--- config.mk ---
export PLATFORM = ihp-sg13g2
export DESIGN_NAME = dut_vector_driver
export DESIGN_NICKNAME = d
export VERILOG_FILES = /design/src/rtl/dut_vector_driver.sv
export SDC_FILE = /design/constraint.sdc
export NUM_CORES = 1
export LEC_CHECK = 0
export BUFFER_PORTS_ARGS = -buffer_cell sg13g2_buf_2
export CORE_ASPECT_RATIO = 1.5
export CORE_UTILIZATION = 56
export DETAILED_ROUTE_END_ITERATION = 16
export PLACE_DENSITY = 0.83
export RECOVER_POWER = 25
export SYNTH_ARGS = -nofsm -noshare
export SYNTH_HDL_FRONTEND = slang
export SYNTH_SLANG_ARGS = --single-unit
--- constraint.sdc ---
create_clock -name clk -period 2.3 [get_ports clk]
set_input_delay 0.345 -clock clk [delete_from_list [all_inputs] [get_ports clk]]
set_output_delay 0.345 -clock clk [all_outputs]
set_load 0.005 [all_outputs]
--- src/rtl/dut_vector_driver.sv ---
`default_nettype none
// ============================================================================
// dut_vector_driver : drives LFSR/counter stimulus into the arithmetic datapath
//                     and compacts the returned responses into a 10-bit MISR.
// Revision: 1.0
// ============================================================================
module dut_vector_driver #(
   parameter int         NUM_VECTORS   = 64,
   parameter int         CAPTURE_DELAY = 0,
   parameter logic [5:0] DEFAULT_SEED  = 6'h01
) (
   input  logic                               clk,
   input  logic                               rst,
   input  logic                               start,
   input  logic                               mode,
   input  logic                               seed_load,
   input  logic [5:0]                         seed,
   output logic [5:0]                         stim_data,
   input  logic [9:0]                         resp_data,
   output logic                               busy,
   output logic                               done,
   output logic [9:0]                         signature,
   output logic [$clog2(NUM_VECTORS+1)-1:0]   vec_count
);

   localparam int            CW         = $clog2(NUM_VECTORS + 1);
   localparam logic [CW-1:0] LAST_IDX   = CW'(NUM_VECTORS - 1);
   localparam logic [1:0]    DRAIN_LAST = (CAPTURE_DELAY > 0) ? 2'(CAPTURE_DELAY - 1) : 2'd0;

   typedef enum logic [1:0] {
      S_IDLE  = 2'd0,
      S_DRIVE = 2'd1,
      S_DRAIN = 2'd2,
      S_DONE  = 2'd3
   } state_t;

   state_t        state_q, state_d;
   logic [5:0]    lfsr_q,  lfsr_d;
   logic [5:0]    stim_q,  stim_d;
   logic [9:0]    sig_q,   sig_d;
   logic [CW-1:0] cnt_q,   cnt_d;
   logic          mode_q,  mode_d;
   logic [1:0]    drain_q, drain_d;

   logic          fold;
   logic [5:0]    seed_fixed;
   logic [5:0]    lfsr_next;

   // An all-zero seed would lock the LFSR, so it is forced to 1.
   assign seed_fixed = (seed == 6'h00) ? 6'h01 : seed;
   assign lfsr_next  = {lfsr_q[4:0], lfsr_q[5] ^ lfsr_q[4]};

   generate
      if (CAPTURE_DELAY == 0) begin : g_direct
         assign fold = (state_q == S_DRIVE);
      end else begin : g_pipe
         // Bit k set means the vector driven k+1 cycles ago still awaits its fold.
         logic [CAPTURE_DELAY-1:0] vld_q;
         always_ff @(posedge clk) begin
            if (rst) begin
               vld_q <= '0;
            end else begin
               vld_q <= CAPTURE_DELAY'({vld_q, (state_q == S_DRIVE)});
            end
         end
         assign fold = vld_q[CAPTURE_DELAY-1];
      end
   endgenerate

   always_comb begin
      state_d = state_q;
      lfsr_d  = lfsr_q;
      stim_d  = stim_q;
      sig_d   = sig_q;
      cnt_d   = cnt_q;
      mode_d  = mode_q;
      drain_d = drain_q;

      if (fold) begin
         sig_d = {sig_q[8:0], sig_q[9] ^ sig_q[6]} ^ resp_data;
      end

      case (state_q)
         S_IDLE, S_DONE: begin
            if (seed_load) begin
               lfsr_d = seed_fixed;
            end
            if (start) begin
               state_d = S_DRIVE;
               sig_d   = '0;
               cnt_d   = '0;
               mode_d  = mode;
               stim_d  = mode ? 6'h00 : lfsr_d;
            end
         end
         S_DRIVE: begin
            cnt_d = cnt_q + 1'b1;
            if (!mode_q) begin
               lfsr_d = lfsr_next;
            end
            if (cnt_q == LAST_IDX) begin
               state_d = (CAPTURE_DELAY > 0) ? S_DRAIN : S_DONE;
               drain_d = 2'd0;
            end else begin
               stim_d = mode_q ? (stim_q + 6'd1) : lfsr_next;
            end
         end
         S_DRAIN: begin
            drain_d = drain_q + 2'd1;
            if (drain_q == DRAIN_LAST) begin
               state_d = S_DONE;
            end
         end
         default: state_d = S_IDLE;
      endcase
   end

   always_ff @(posedge clk) begin
      if (rst) begin
         state_q <= S_IDLE;
         lfsr_q  <= DEFAULT_SEED;
         stim_q  <= 6'h00;
         sig_q   <= 10'h000;
         cnt_q   <= '0;
         mode_q  <= 1'b0;
         drain_q <= 2'd0;
      end else begin
         state_q <= state_d;
         lfsr_q  <= lfsr_d;
         stim_q  <= stim_d;
         sig_q   <= sig_d;
         cnt_q   <= cnt_d;
         mode_q  <= mode_d;
         drain_q <= drain_d;
      end
   end

   assign stim_data = stim_q;
   assign signature = sig_q;
   assign vec_count = cnt_q;
   assign busy      = (state_q == S_DRIVE) || (state_q == S_DRAIN);
   assign done      = (state_q == S_DONE);

endmodule
`default_nettype wire

* After elaboration in Yosys (flattened, before gate mapping)
Cells that the tools add are included.
** Cells by class
- Add/subtract/negate cells :: 3
- Eq/ne operators :: 9
- Mux-type cells :: 20
- Bitwise gates (word level) :: 3
- Reductions and logical operators :: 13
** Operators by type and width (number)
- $mux W6 :: 7
- $mux W10 :: 3
- $pmux W6 S2 :: 2
- $pmux W7 S2 :: 1
- $xor A10 B10 Y10 :: 1
- $mux W2 :: 4
- $ne A2 B2 Y1 const B :: 4
- $reduce_and A2 Y1 :: 4
- $add A7 B1 Y7 const B :: 1
- $eq A7 B6 Y1 const B :: 1
- $mux W7 :: 1
- $add A6 B1 Y6 const B :: 1
- $logic_not A6 Y1 :: 1
- $pmux W2 S3 :: 1
- $reduce_and A3 Y1 :: 2
- $eq A2 B2 Y1 const B :: 2
- $logic_not A2 Y1 :: 2
- $pmux W2 S2 :: 1
- $reduce_bool A2 Y1 :: 2
- $add A2 B1 Y2 const B :: 1
- $eq A2 B1 Y1 const B :: 1
- $ne A2 B1 Y1 const B :: 1
- $reduce_or A2 Y1 :: 1
- $xor A1 B1 Y1 :: 2
- $logic_or A1 B1 Y1 :: 1
** Word-level totals
- Bits in registers :: 34
- Input bits :: 21
- Output and inout bits :: 25
- Logic and storage cells :: 55

* Logic depth before layout (Yosys ltp)
Gate-level depths: netlist (run 1).
- Word-level depth :: 6
- Depth in mapped cells :: 7
- Gate-level depth less buffers :: 5

* Least setup slack after synthesis (run 1)
No wires, ideal clock.
- Path kind :: input-to-reg
- From :: input seed_load
- To :: register stim_q[3], in the netlist stim_data[3]
- Library setup time :: 0.117 ns
- Arrival time :: 0.925 ns
- Required time :: 2.183 ns
- Slack :: 1.258 ns
- Stages :: 5
- Buffers on the path :: 1
- Cell sequence :: buf_2 > mux2_1 > nand2b_1 > a221oi_1 > a21o_1
** Between the ends
- Word-level cells in the longest chain between the ends :: 4
** RTL lines
- start, declared :: line 16 : input logic seed_load,
- $mux W6 :: line 85 : if (seed_load) begin
- $mux W6 :: line 93 : stim_d = mode ? 6'h00 : lfsr_d;
- $mux W6 :: line 88 : if (start) begin
- $pmux W6 S2 :: line 83 : case (state_q)
- end signal, assigned :: line 130 : stim_q <= stim_d;
- end, declared :: line 39 : logic [5:0] stim_q, stim_d;
Every way passes these cells. The select of a mux whose other input is x is not followed.
A chain may end at the register's enable or synchronous reset.

* Worst setup path in the final report (run 1)
- From :: register state_q[1]
- To :: register stim_q[4], in the netlist stim_data[4]
** Between the ends
- Word-level cells in the longest chain between the ends :: 4
- Elaborated cells between the ends (all ways) :: 9
- Classes of those cells :: eq/ne: 4; mux: 1; reduce/logical: 4
** RTL lines
- start, declared :: line 37 : state_t state_q, state_d;
- start signal, assigned :: line 128 : state_q <= state_d;
- $eq A2 B2 Y1 / $logic_not A2 Y1 (equally long branches) :: line 83
- $reduce_or A2 Y1 :: line 83
- $ne A2 B2 Y1 (no line) / $reduce_bool A2 Y1 (equally long branches)
- $reduce_and A3 Y1 (no line)
Parallel ways exist; a longest one is shown, timed or not.

==> flow_summary.json, run 1 <==
{
  "dpl_cell_area_mm2": 0.00427,
  "grt_overflow": 0,
  "num_vias": 1884,
  "setup_viol": 0,
  "dr.pass1.iters": 4,
  "coreArea_mm2": 0.00621,
  "hold_violations": 0,
  "min-delay-start": "vec_count[5]",
  "powerDensity_mw_per_mm2": 295,
  "hold_slack_ns": 0.318,
  "cp.required_ns": 2.39,
  "min_to": "vec_count[5]",
  "layout-drive-gt1-share_pct": 13.8,
  "swShare_pct": 19.1,
  "die_height_um": 134,
  "cts_root_buffer": "buf_4",
  "tns_ns": 0,
  "finalCriticalPeriod_ns": 1.28,
  "ir_drop_mv": 2.16,
  "start_kind": "flip-flop",
  "grt_use_total_pct": 7.85,
  "p_comb_share_pct": 11.4,
  "io_pins": 46,
  "cap_violations": 0,
  "hold_depth": 2,
  "tap_cells": 0,
  "area_delta_synth_final_pct": 20.6,
  "clock_latency_ns": 0.22,
  "r2r_end": "stim_data[4]",
  "seq_area_frac_synth_pct": 45.5,
  "cts_hold_buf": 0,
  "layout.nets": 351,
  "timing.slew.headroom_pct": 86.3,
  "drv_fanout": 0,
  "first_global_vias": 1823,
  "gp_congestion": 0.511,
  "clk_pin_slew_ns": 0.04,
  "rows": 25,
  "antenna_found_initial": 0,
  "rsz0062_at_grt": "no",
  "h-tree-depth": 3,
  "critPathKind": "flip-flop to flip-flop",
  "drc": 0,
  "power.share.clock_pct": 22.6,
  "synthCells": 238,
  "clock-sinks": 34,
  "place_worst_setup_slack_ns": 1.02,
  "worst_slew_pin_slew_ns": 0.343,
  "routed_wl_mm": 7.31,
  "grt_max_degree": 9,
  "reg2reg_slack_ns": 1.02,
  "critPathMaxFanout": 8,
  "synth_cell_types": 32,
  "cts-resized-gates": 0,
  "r2r_cells": 7,
  "cts_tree": "built",
  "fin_skew_ns": 0.00683,
  "drt_iter0_drc": 110,
  "max-clock-path-buffers": 2,
  "timing.fmax_ghz": 0.779,
  "fillers": 328,
  "leakage_nw": 128,
  "routed_via_density": 5.64,
  "initial_core_util_pct": 58.9,
  "postRouteAntennaNets": 0,
  "final_area_mm2": 0.00441,
  "timing.final.crit_share_pct": 55.8,
  "status": "finished, final reports clean",
  "netlist_area_mm2": 0.00366,
  "drv_slew": 0,
  "grt_pass1_wl_mm": 11.6,
  "internal-power_mw": 1.05,
  "die_area_mm2": 0.0135,
  "min_path_type": "flip-flop to flip-flop",
  "seqPwrFrac_pct": 66.0,
  "diodes": 0,
  "routedWlPerCell_um": 21.9,
  "crit_path_end_kind": "flip-flop",
  "syn_avg_cell_area_um2": 15.4,
  "synth_seq_cells": 34,
  "setup_slack_ns": 1.02,
  "most-common-layout-cells": "nor2_1, dfrbpq_1, tiehi, buf_2, buf_1",
  "synth_warnings": 1,
  "io_buffers": 45,
  "hpwlAfterDp_mm": 5.95,
  "synth_top_flop_cell": "dfrbpq_1",
  "cts_buffers": 9,
  "die_x_um": 101,
  "worstPathArrival_ns": 1.37,
  "timing.rr.start": "state_q[1]",
  "critPathLaunch": "state_q[1]",
  "p_sw_uw": 248,
  "cts_setup_buffers": 0
}
cells by family after synthesis:
| group | Yosys count | share of synthesized area (%) |
|---|---|---|
| flip-flops | 34 | 45.5 |
| other | 1 | 0.198 |
| multiplexers | 6 | 2.97 |
| AND/OR/NAND/NOR | 96 | 22.9 |
| AO/OA/AOI/OAI | 65 | 17.5 |
| XOR/XNOR | 14 | 5.55 |
| buffers and inverters | 22 | 5.40 |
metal layers:
metal	GRT usage, %	part of all wire, %	routed length [um]	vias to the layer above
Metal1	-	-	-	1002
Metal2	23.4	57	4200	812
Metal3	9.76	36	2660	68
Metal4	0.517	6.1	449	2
Metal5	0	0.041	3	-
flip-flops by register name, indices dropped and copies added (netlist names):
signal     flops
drain_q        2
lfsr_q         6
mode_q         1
signature     10
state_q        2
stim_data      6
vec_count      7
worst max-delay path, stage by stage (launching register included):
cell      delay [ns]
dfrbpq_1        0.21
nand2b_2        0.12
buf_1           0.14
nand3_1         0.17
o21ai_1         0.13
buf_1           0.21
a22oi_1         0.11
nor2_1          0.08
power by group through the flow:
stage          Combinational, mW  Clock (mW)  Sequential (mW)
2_1_floorplan              0.103           0            0.860
3_3_place_gp               0.147           0            0.867
3_5_place_dp               0.149           0            0.868
4_1_cts                    0.150       0.302            0.858
5_1_grt                    0.165       0.329            0.861
6_report                   0.149       0.294            0.858
stage by stage:
stage                     power (mW)  cells  util [%]
after CTS                       1.31    334      71.4
after global routing            1.36    334      71.0
after global placement          1.01    319      68.8
after floorplan                0.963    271         -
after detailed placement        1.02    319      68.8
final                           1.30    334      71.0
final cells by class:
type | instances | area [um^2] | area share [%]
sequential | 34 | 1670 | 37.7
tie | 34 | 247 | 5.59
timing repair buffer | 60 | 494 | 11.2
clock buffer | 9 | 131 | 2.96
clock inverter | 6 | 32.7 | 0.740
inverter | 10 | 54.4 | 1.23
multi-input combinational | 181 | 1790 | 40.6
cell usage after synthesis, types with 4 or more instances:
cell type	count	share of area [%]
nand2b_1	4	0.99
inv_1	10	1.5
o21ai_1	25	6.2
a221oi_1	4	1.6
nand3b_1	6	2.1
buf_2	5	1.2
mux2_1	6	3.0
nand2_1	16	3.2
nor3_1	8	2.0
dfrbpq_1	34	45
a21oi_1	27	6.7
a22oi_1	4	1.2
xnor2_1	12	4.8
nor2_1	34	6.7
nand3_1	7	1.7
nor2b_1	5	1.2
worst max-delay path by stage:
stage / end / slack, ns / depth (start not counted)
finish: stim_data[4] / 1.02 / 7
global route: stim_data[4] / 0.92 / 7
CTS: stim_data[4] / 1.04 / 7
detailed placement: signature[1] / 1.02 / 5
global placement: vec_count[3] / 1.07 / 5
floorplan: stim_data[3] / 1.26 / 5
No activity file was read; power rests on OpenSTA's default activity.
==> run 2, diff against run 1 <==
--- a/config.mk
+++ b/config.mk
@@ -5,11 +5,12 @@
 export SDC_FILE = /design/constraint.sdc
 export NUM_CORES = 1
 export LEC_CHECK = 0
+export ABC_AREA = 1
 export BUFFER_PORTS_ARGS = -buffer_cell sg13g2_buf_2
 export CORE_ASPECT_RATIO = 1.5
-export CORE_UTILIZATION = 56
+export CORE_UTILIZATION = 50
 export DETAILED_ROUTE_END_ITERATION = 16
-export PLACE_DENSITY = 0.83
+export PLACE_DENSITY = 0.79
 export RECOVER_POWER = 25
 export SYNTH_ARGS = -nofsm -noshare
 export SYNTH_HDL_FRONTEND = slang
==> constraint.sdc (replaced) <==
create_clock -name clk -period 1.13 [get_ports clk]
set_input_delay 0.1695 -clock clk [delete_from_list [all_inputs] [get_ports clk]]
set_output_delay 0.1695 -clock clk [all_outputs]
set_load 0.005 [all_outputs]
==> run 2 against run 1 <==
Effect of this change:
- area after synthesis barely moved
- first-iteration DRC count up 8.2%
- highest routed layer is now Metal4
- clock skew fell by 0.0031 ns
- register-to-register slack lost 0.99 ns
- setup slack got worse by 0.99 ns
- worst hold slack lost 0.19 ns
- via count is 6.3% higher
- cell area rose by 5.5%
- critical path depth increased by 2
- count of clock-buffer cells in the layout is the same
- critical path type unchanged
==> flow_summary.json, run 2 <==
{
  "seq_area_frac_synth_pct": 45.5,
  "grt_pass1_wl_mm": 12.3,
  "final_common_cell": "nand2_1",
  "timing.final.crit_share_pct": 98.0,
  "min_path_type": "primary input to flip-flop",
  "routed_wl_mm": 7.42,
  "die_height_um": 140,
  "coreArea_mm2": 0.00710,
  "total_power_mw": 3.29,
  "dpl_cell_area_mm2": 0.00442,
  "h-tree-depth": 3,
  "rsz0062_at_grt": "yes",
  "initial_core_util_pct": 51.6,
  "cp.buffers_inverters": 1,
  "synth_commonest_cells": "nand2_1, dfrbpq_1, nor2_1",
  "internal-power_mw": 2.48,
  "hpwlAfterDp_mm": 6.01,
  "cts_hold_buf": 0,
  "worst_slew_pin_slew_ns": 0.205,
  "start_kind": "flip-flop",
  "fin_skew_ns": 0.00372,
  "drv_slew": 0,
  "synth_top_flop_cell": "dfrbpq_1",
  "first_global_vias": 2009,
  "cap_violations": 0,
  "largest_reg_flops": 10,
  "drc": 0,
  "tap_cells": 0,
  "drt_iter0_drc": 119,
  "cts_root_buffer": "buf_4",
  "yosysTopAreaCellShare_pct": 45.5,
  "powerDensity_mw_per_mm2": 707,
  "fillers": 394,
  "io_buffers": 45,
  "layout-drive-gt1-share_pct": 21.1,
  "yosysMostFrequentCell": "nand2_1",
  "max-clock-path-buffers": 2,
  "critPathKind": "flip-flop to flip-flop",
  "routedWlPerCell_um": 19.5,
  "ir_drop_mv": 6.15,
  "postRouteAntennaNets": 0,
  "synth_cell_types": 28,
  "critPathTopFamily": "simple AND/OR/NAND/NOR gates",
  "clock-sinks": 34,
  "synth_area_leader_cell": "dfrbpq_1",
  "setup_viol": 0,
  "area_delta_synth_final_pct": 27.2,
  "synth_seq_cells": 34,
  "gp_congestion": 0.543,
  "stdcell_count": 380,
  "die_x_um": 105,
  "tns_ns": 0,
  "swShare_pct": 24.7,
  "crit_path_end_kind": "flip-flop",
  "netlist_area_mm2": 0.00366,
  "critPathMaxFanout": 7,
  "worstPathArrival_ns": 1.21,
  "final_area_mm2": 0.00466,
  "critPathSlowestCell": "dfrbpq_2",
  "fin_util_pct": 65.6,
  "finalCriticalPeriod_ns": 1.11,
  "syn_avg_cell_area_um2": 13.8,
  "cts_tree": "built",
  "power.share.clock_pct": 18.2,
  "die_area_mm2": 0.0147,
  "rows": 27,
  "grt_max_degree": 9,
  "timing.slew.headroom_pct": 91.8,
  "synthCells": 265,
  "dr.pass1.iters": 4,
  "leakage_nw": 171,
  "dp.cells": 360,
  "timing.fmax_ghz": 0.903,
  "cp_cell_sequence": "nand2_2, nor3_2, nand4_1, nand2_2, nand2_2, buf_1, nand2_2, nor2b_1, nor2_1",
  "layout.nets": 397,
  "status": "finished, final reports clean",
  "grt_overflow": 0,
  "most-common-layout-cells": "nand2_1, buf_2, tiehi, buf_1, inv_1",
  "ys_top_cells_by_area": "dfrbpq_1, nand2_1, a21oi_1",
  "p_comb_share_pct": 22.9,
  "num_vias": 2002,
  "p_sw_uw": 814,
  "cp.required_ns": 1.23,
  "routed_via_density": 5.27,
  "diodes": 0,
  "antenna_found_initial": 0,
  "drv_fanout": 0,
  "seqPwrFrac_pct": 58.9,
  "cts_buffers": 9,
  "clk_pin_slew_ns": 0.04,
  "clock_latency_ns": 0.22,
  "synth_warnings": 1,
  "crit_top_cell": "nand2_2",
  "slowest_delay_ns": 0.19,
  "grt_use_total_pct": 7.65,
  "hold_violations": 0,
  "io_pins": 46
}
run 2: cell count changes in the layout (fill, tap and decap cells not counted), moves of 6 or more:
cell / change
buf_1: +6
mux2_1: -6
nand2b_1: +15
inv_2: +6
nor2_2: +11
nor2_1: -11
xnor2_1: -9
nand2_1: +22
nand3_1: +9
inv_1: +16
run 2: layout make-up:
class / count / area, um^2 / area share, %
sequential: 34 / 1670 / 35.9
timing repair buffer: 74 / 644 / 13.8
clock buffer: 9 / 131 / 2.80
clock inverter: 6 / 32.7 / 0.701
tie: 34 / 247 / 5.30
multi-input combinational: 189 / 1730 / 37.0
inverter: 34 / 207 / 4.44
run 2: cells by family after synthesis:
kind of cell	synth area share, %
buf+inv	8.12
flops	45.5
xor+xnor	1.58
compound gates	16.6
other cells	0.198
simple gates	28.0
run 2: final timing paths:
path                     start            to  slack, ns  depth (start not counted)
setup / recovery  vec_count[0]  stim_data[5]       0.02                          9
hold / removal             rst    state_q[0]       0.12                          2
setup reg to reg  vec_count[0]  stim_data[5]       0.02                          9
hold reg to reg   vec_count[6]  vec_count[6]       0.31                          2
run 2: what timing repair did:
action,in CTS,in global routing
setup endpoints to repair,0,23
gates resized for setup,0,16
setup buffers,0,5
run 2: stage by stage:
stage	worst slack (ns)	hold WS [ns]
finish	0.0230	0.124
floorplan	0.197	0.222
CTS	0.0251	0.109
global placement	0.0581	0.281
global route	-0.0790	0.110
detailed placement	0.0353	0.301
run 2: metal layers:
metal | vias to the layer above | track usage, % | routed length, um | part of all wire, %
Metal5 | - | 0 | 0 | 0
Metal4 | 0 | 0.359 | 457 | 6.2
Metal3 | 70 | 10.7 | 2770 | 37
Metal2 | 844 | 20.8 | 4200 | 57
Metal1 | 1088 | - | - | -
run 2: power by group through the flow:
stage | sequential, mW | combinational [mW] | clock, mW
detailed placement | 1.95 | 0.722 | 0
global placement | 1.95 | 0.709 | 0
floorplan | 1.93 | 0.461 | 0
global route | 1.95 | 0.853 | 0.681
CTS | 1.93 | 0.725 | 0.627
finish | 1.94 | 0.755 | 0.599
==> run 3, diff against run 2 <==
--- a/config.mk
+++ b/config.mk
@@ -7,7 +7,8 @@
 export LEC_CHECK = 0
 export ABC_AREA = 1
 export BUFFER_PORTS_ARGS = -buffer_cell sg13g2_buf_2
-export CORE_ASPECT_RATIO = 1.5
+export CAP_MARGIN = 40
+export CORE_ASPECT_RATIO = 1.2
 export CORE_UTILIZATION = 50
 export DETAILED_ROUTE_END_ITERATION = 16
 export PLACE_DENSITY = 0.79
==> constraint.sdc (replaced) <==
create_clock -name clk -period 1.13 [get_ports clk]
set_input_delay 0.1695 -clock clk [delete_from_list [all_inputs] [get_ports clk]]
set_output_delay 0.1695 -clock clk [all_outputs]
set_load 0.05 [all_outputs]
==> run 3 against run 2 <==
Effect of this change:
- wire length decreased by 1.2%
- register-to-register slack about the same
- count of clock-buffer cells in the layout unchanged
- critical path depth did not move
- setup slack improved by 0.0061 ns
- first-iteration DRC count increased by 23%
- non-clock buffer count grew 4
- largest cell class unchanged
- die area decreased by 0.67%
- via count increased by 3.3%
- flip-flop and latch count unchanged
- sequential share of layout area fell by 0.14 points
- sequential power barely moved
==> flow_summary.json, run 3 (synthesized netlist as in run 2, its figures left out) <==
{
  "cap_violations": 0,
  "drt_iter0_drc": 146,
  "num_vias": 2069,
  "hold_depth": 2,
  "routed_via_density": 5.39,
  "area_delta_synth_final_pct": 27.7,
  "h-tree-depth": 3,
  "powerDensity_mw_per_mm2": 743,
  "tap_cells": 0,
  "metal4_length_um": 289,
  "fin_skew_ns": 0.00454,
  "dr.pass1.iters": 4,
  "setup_viol": 0,
  "worst_slew_pin_slew_ns": 0.233,
  "clk_pin_slew_ns": 0.04,
  "die_area_mm2": 0.0146,
  "initial_core_util_pct": 51.9,
  "regArea_mm2": 0.00167,
  "fin_util_pct": 66.3,
  "io_buffers": 45,
  "ir_drop_mv": 5.43,
  "grt_max_degree": 9,
  "wl_metal2_mm": 4.09,
  "critPathMaxFanout": 7,
  "grt_pass1_wl_mm": 11.6,
  "grt_overflow": 0,
  "finalCriticalPeriod_ns": 1.10,
  "leakage_nw": 166,
  "cts_tree": "built",
  "routedWlPerCell_um": 19.1,
  "largest_reg_flops": 10,
  "status": "finished, final reports clean",
  "drc": 0,
  "r2r_cells": 9,
  "multi_input_area_mm2": 0.00170,
  "final_common_cell": "buf_2",
  "first_global_vias": 2004,
  "crit_path_end_kind": "flip-flop",
  "critPathKind": "flip-flop to flip-flop",
  "antenna_found_initial": 0,
  "cts_buffers": 9,
  "drv_slew": 0,
  "min-delay-start": "rst",
  "io_pins": 46,
  "drv_fanout": 0,
  "max-clock-path-buffers": 2,
  "start_kind": "flip-flop",
  "postRouteAntennaNets": 0,
  "cts_root_buffer": "buf_4",
  "gp_congestion": 0.518,
  "diodes": 0,
  "min_to": "state_q[0]",
  "worstPathArrival_ns": 1.20,
  "fillers": 388,
  "timing.final.crit_share_pct": 97.4,
  "layout-drive-gt1-share_pct": 19.8,
  "die_x_um": 113,
  "hold_violations": 0,
  "cp.required_ns": 1.23,
  "wl_metal3_mm": 2.95,
  "hold_slack_ns": 0.139,
  "timing.rr.start": "vec_count[1]",
  "layout.nets": 401,
  "clock_latency_ns": 0.22,
  "top_layer": "Metal4",
  "timing.fmax_ghz": 0.908,
  "reg2reg_slack_ns": 0.03,
  "hpwlAfterDp_mm": 5.74,
  "rsz0062_at_grt": "yes",
  "rows": 24,
  "grt_use_total_pct": 7.24,
  "cts_hold_buf": 0,
  "coreArea_mm2": 0.00705,
  "routed_wl_mm": 7.33,
  "clock-sinks": 34,
  "timing.slew.headroom_pct": 90.7,
  "most-common-layout-cells": "buf_2, nand2_1, buf_1, tiehi, inv_1",
  "min_path_type": "primary input to flip-flop",
  "r2r_end": "stim_data[3]",
  "die_height_um": 129
}
## run 3: layer usage
metal   up-vias  track usage [%]
Metal3       67             10.2
Metal5        -                0
Metal1     1102                -
Metal4        0                0
Metal2      900             19.9
## run 3: how the worst max path moves through the flow
stage	end	depth (start not counted)	from	slack (ns)
2_1_floorplan	stim_data[4]	8	stim_data[0]	0.02
3_3_place_gp	drain_q[1]	7	state_q[0]	0.08
3_5_place_dp	drain_q[1]	7	state_q[0]	0.04
4_1_cts	drain_q[1]	7	state_q[0]	0.03
5_1_grt	stim_data[3]	9	vec_count[0]	-0.04
6_report	stim_data[3]	9	vec_count[1]	0.03
## run 3: critical path, cell delays in order (launching register included)
cell	delay (ns)
dfrbpq_2	0.20
nand2_2	0.07
nor3_2	0.14
nand4_1	0.16
nand2_2	0.06
nand2_2	0.11
buf_1	0.10
nand2_2	0.03
nand2_2	0.04
nor2_1	0.06
## run 3: report_power, final
part / switching [mW] / internal, mW
combinational: 0.596 / 0.335
sequential: 0.0950 / 1.84
clock: 0.296 / 0.307
## run 3: cell type report
cell class	instances	share of cell area (%)
clock buffer	9	2.79
clock inverter	6	0.698
inverter	34	4.58
multi-input combinational	189	36.4
sequential	34	35.8
tie	34	5.28
timing repair buffer	78	14.5
## run 3: stage by stage
stage	setup slack [ns]	total power, mW	area [um^2]	setup TNS (ns)	std cells
after global routing	-0.0425	3.65	4680	-0.239	384
final	0.0291	3.47	4680	0	384
after detailed placement	0.0447	2.83	4390	0	356
after CTS	0.0258	3.44	4560	0	371
after floorplan	0.0174	2.57	3900	0	298
after global placement	0.0793	2.81	4390	0	356
## run 3: repair_timing
action | in CTS | in global routing
setup buffers | 0 | 13
setup endpoints to repair | 0 | 15
resized for setup | 0 | 14
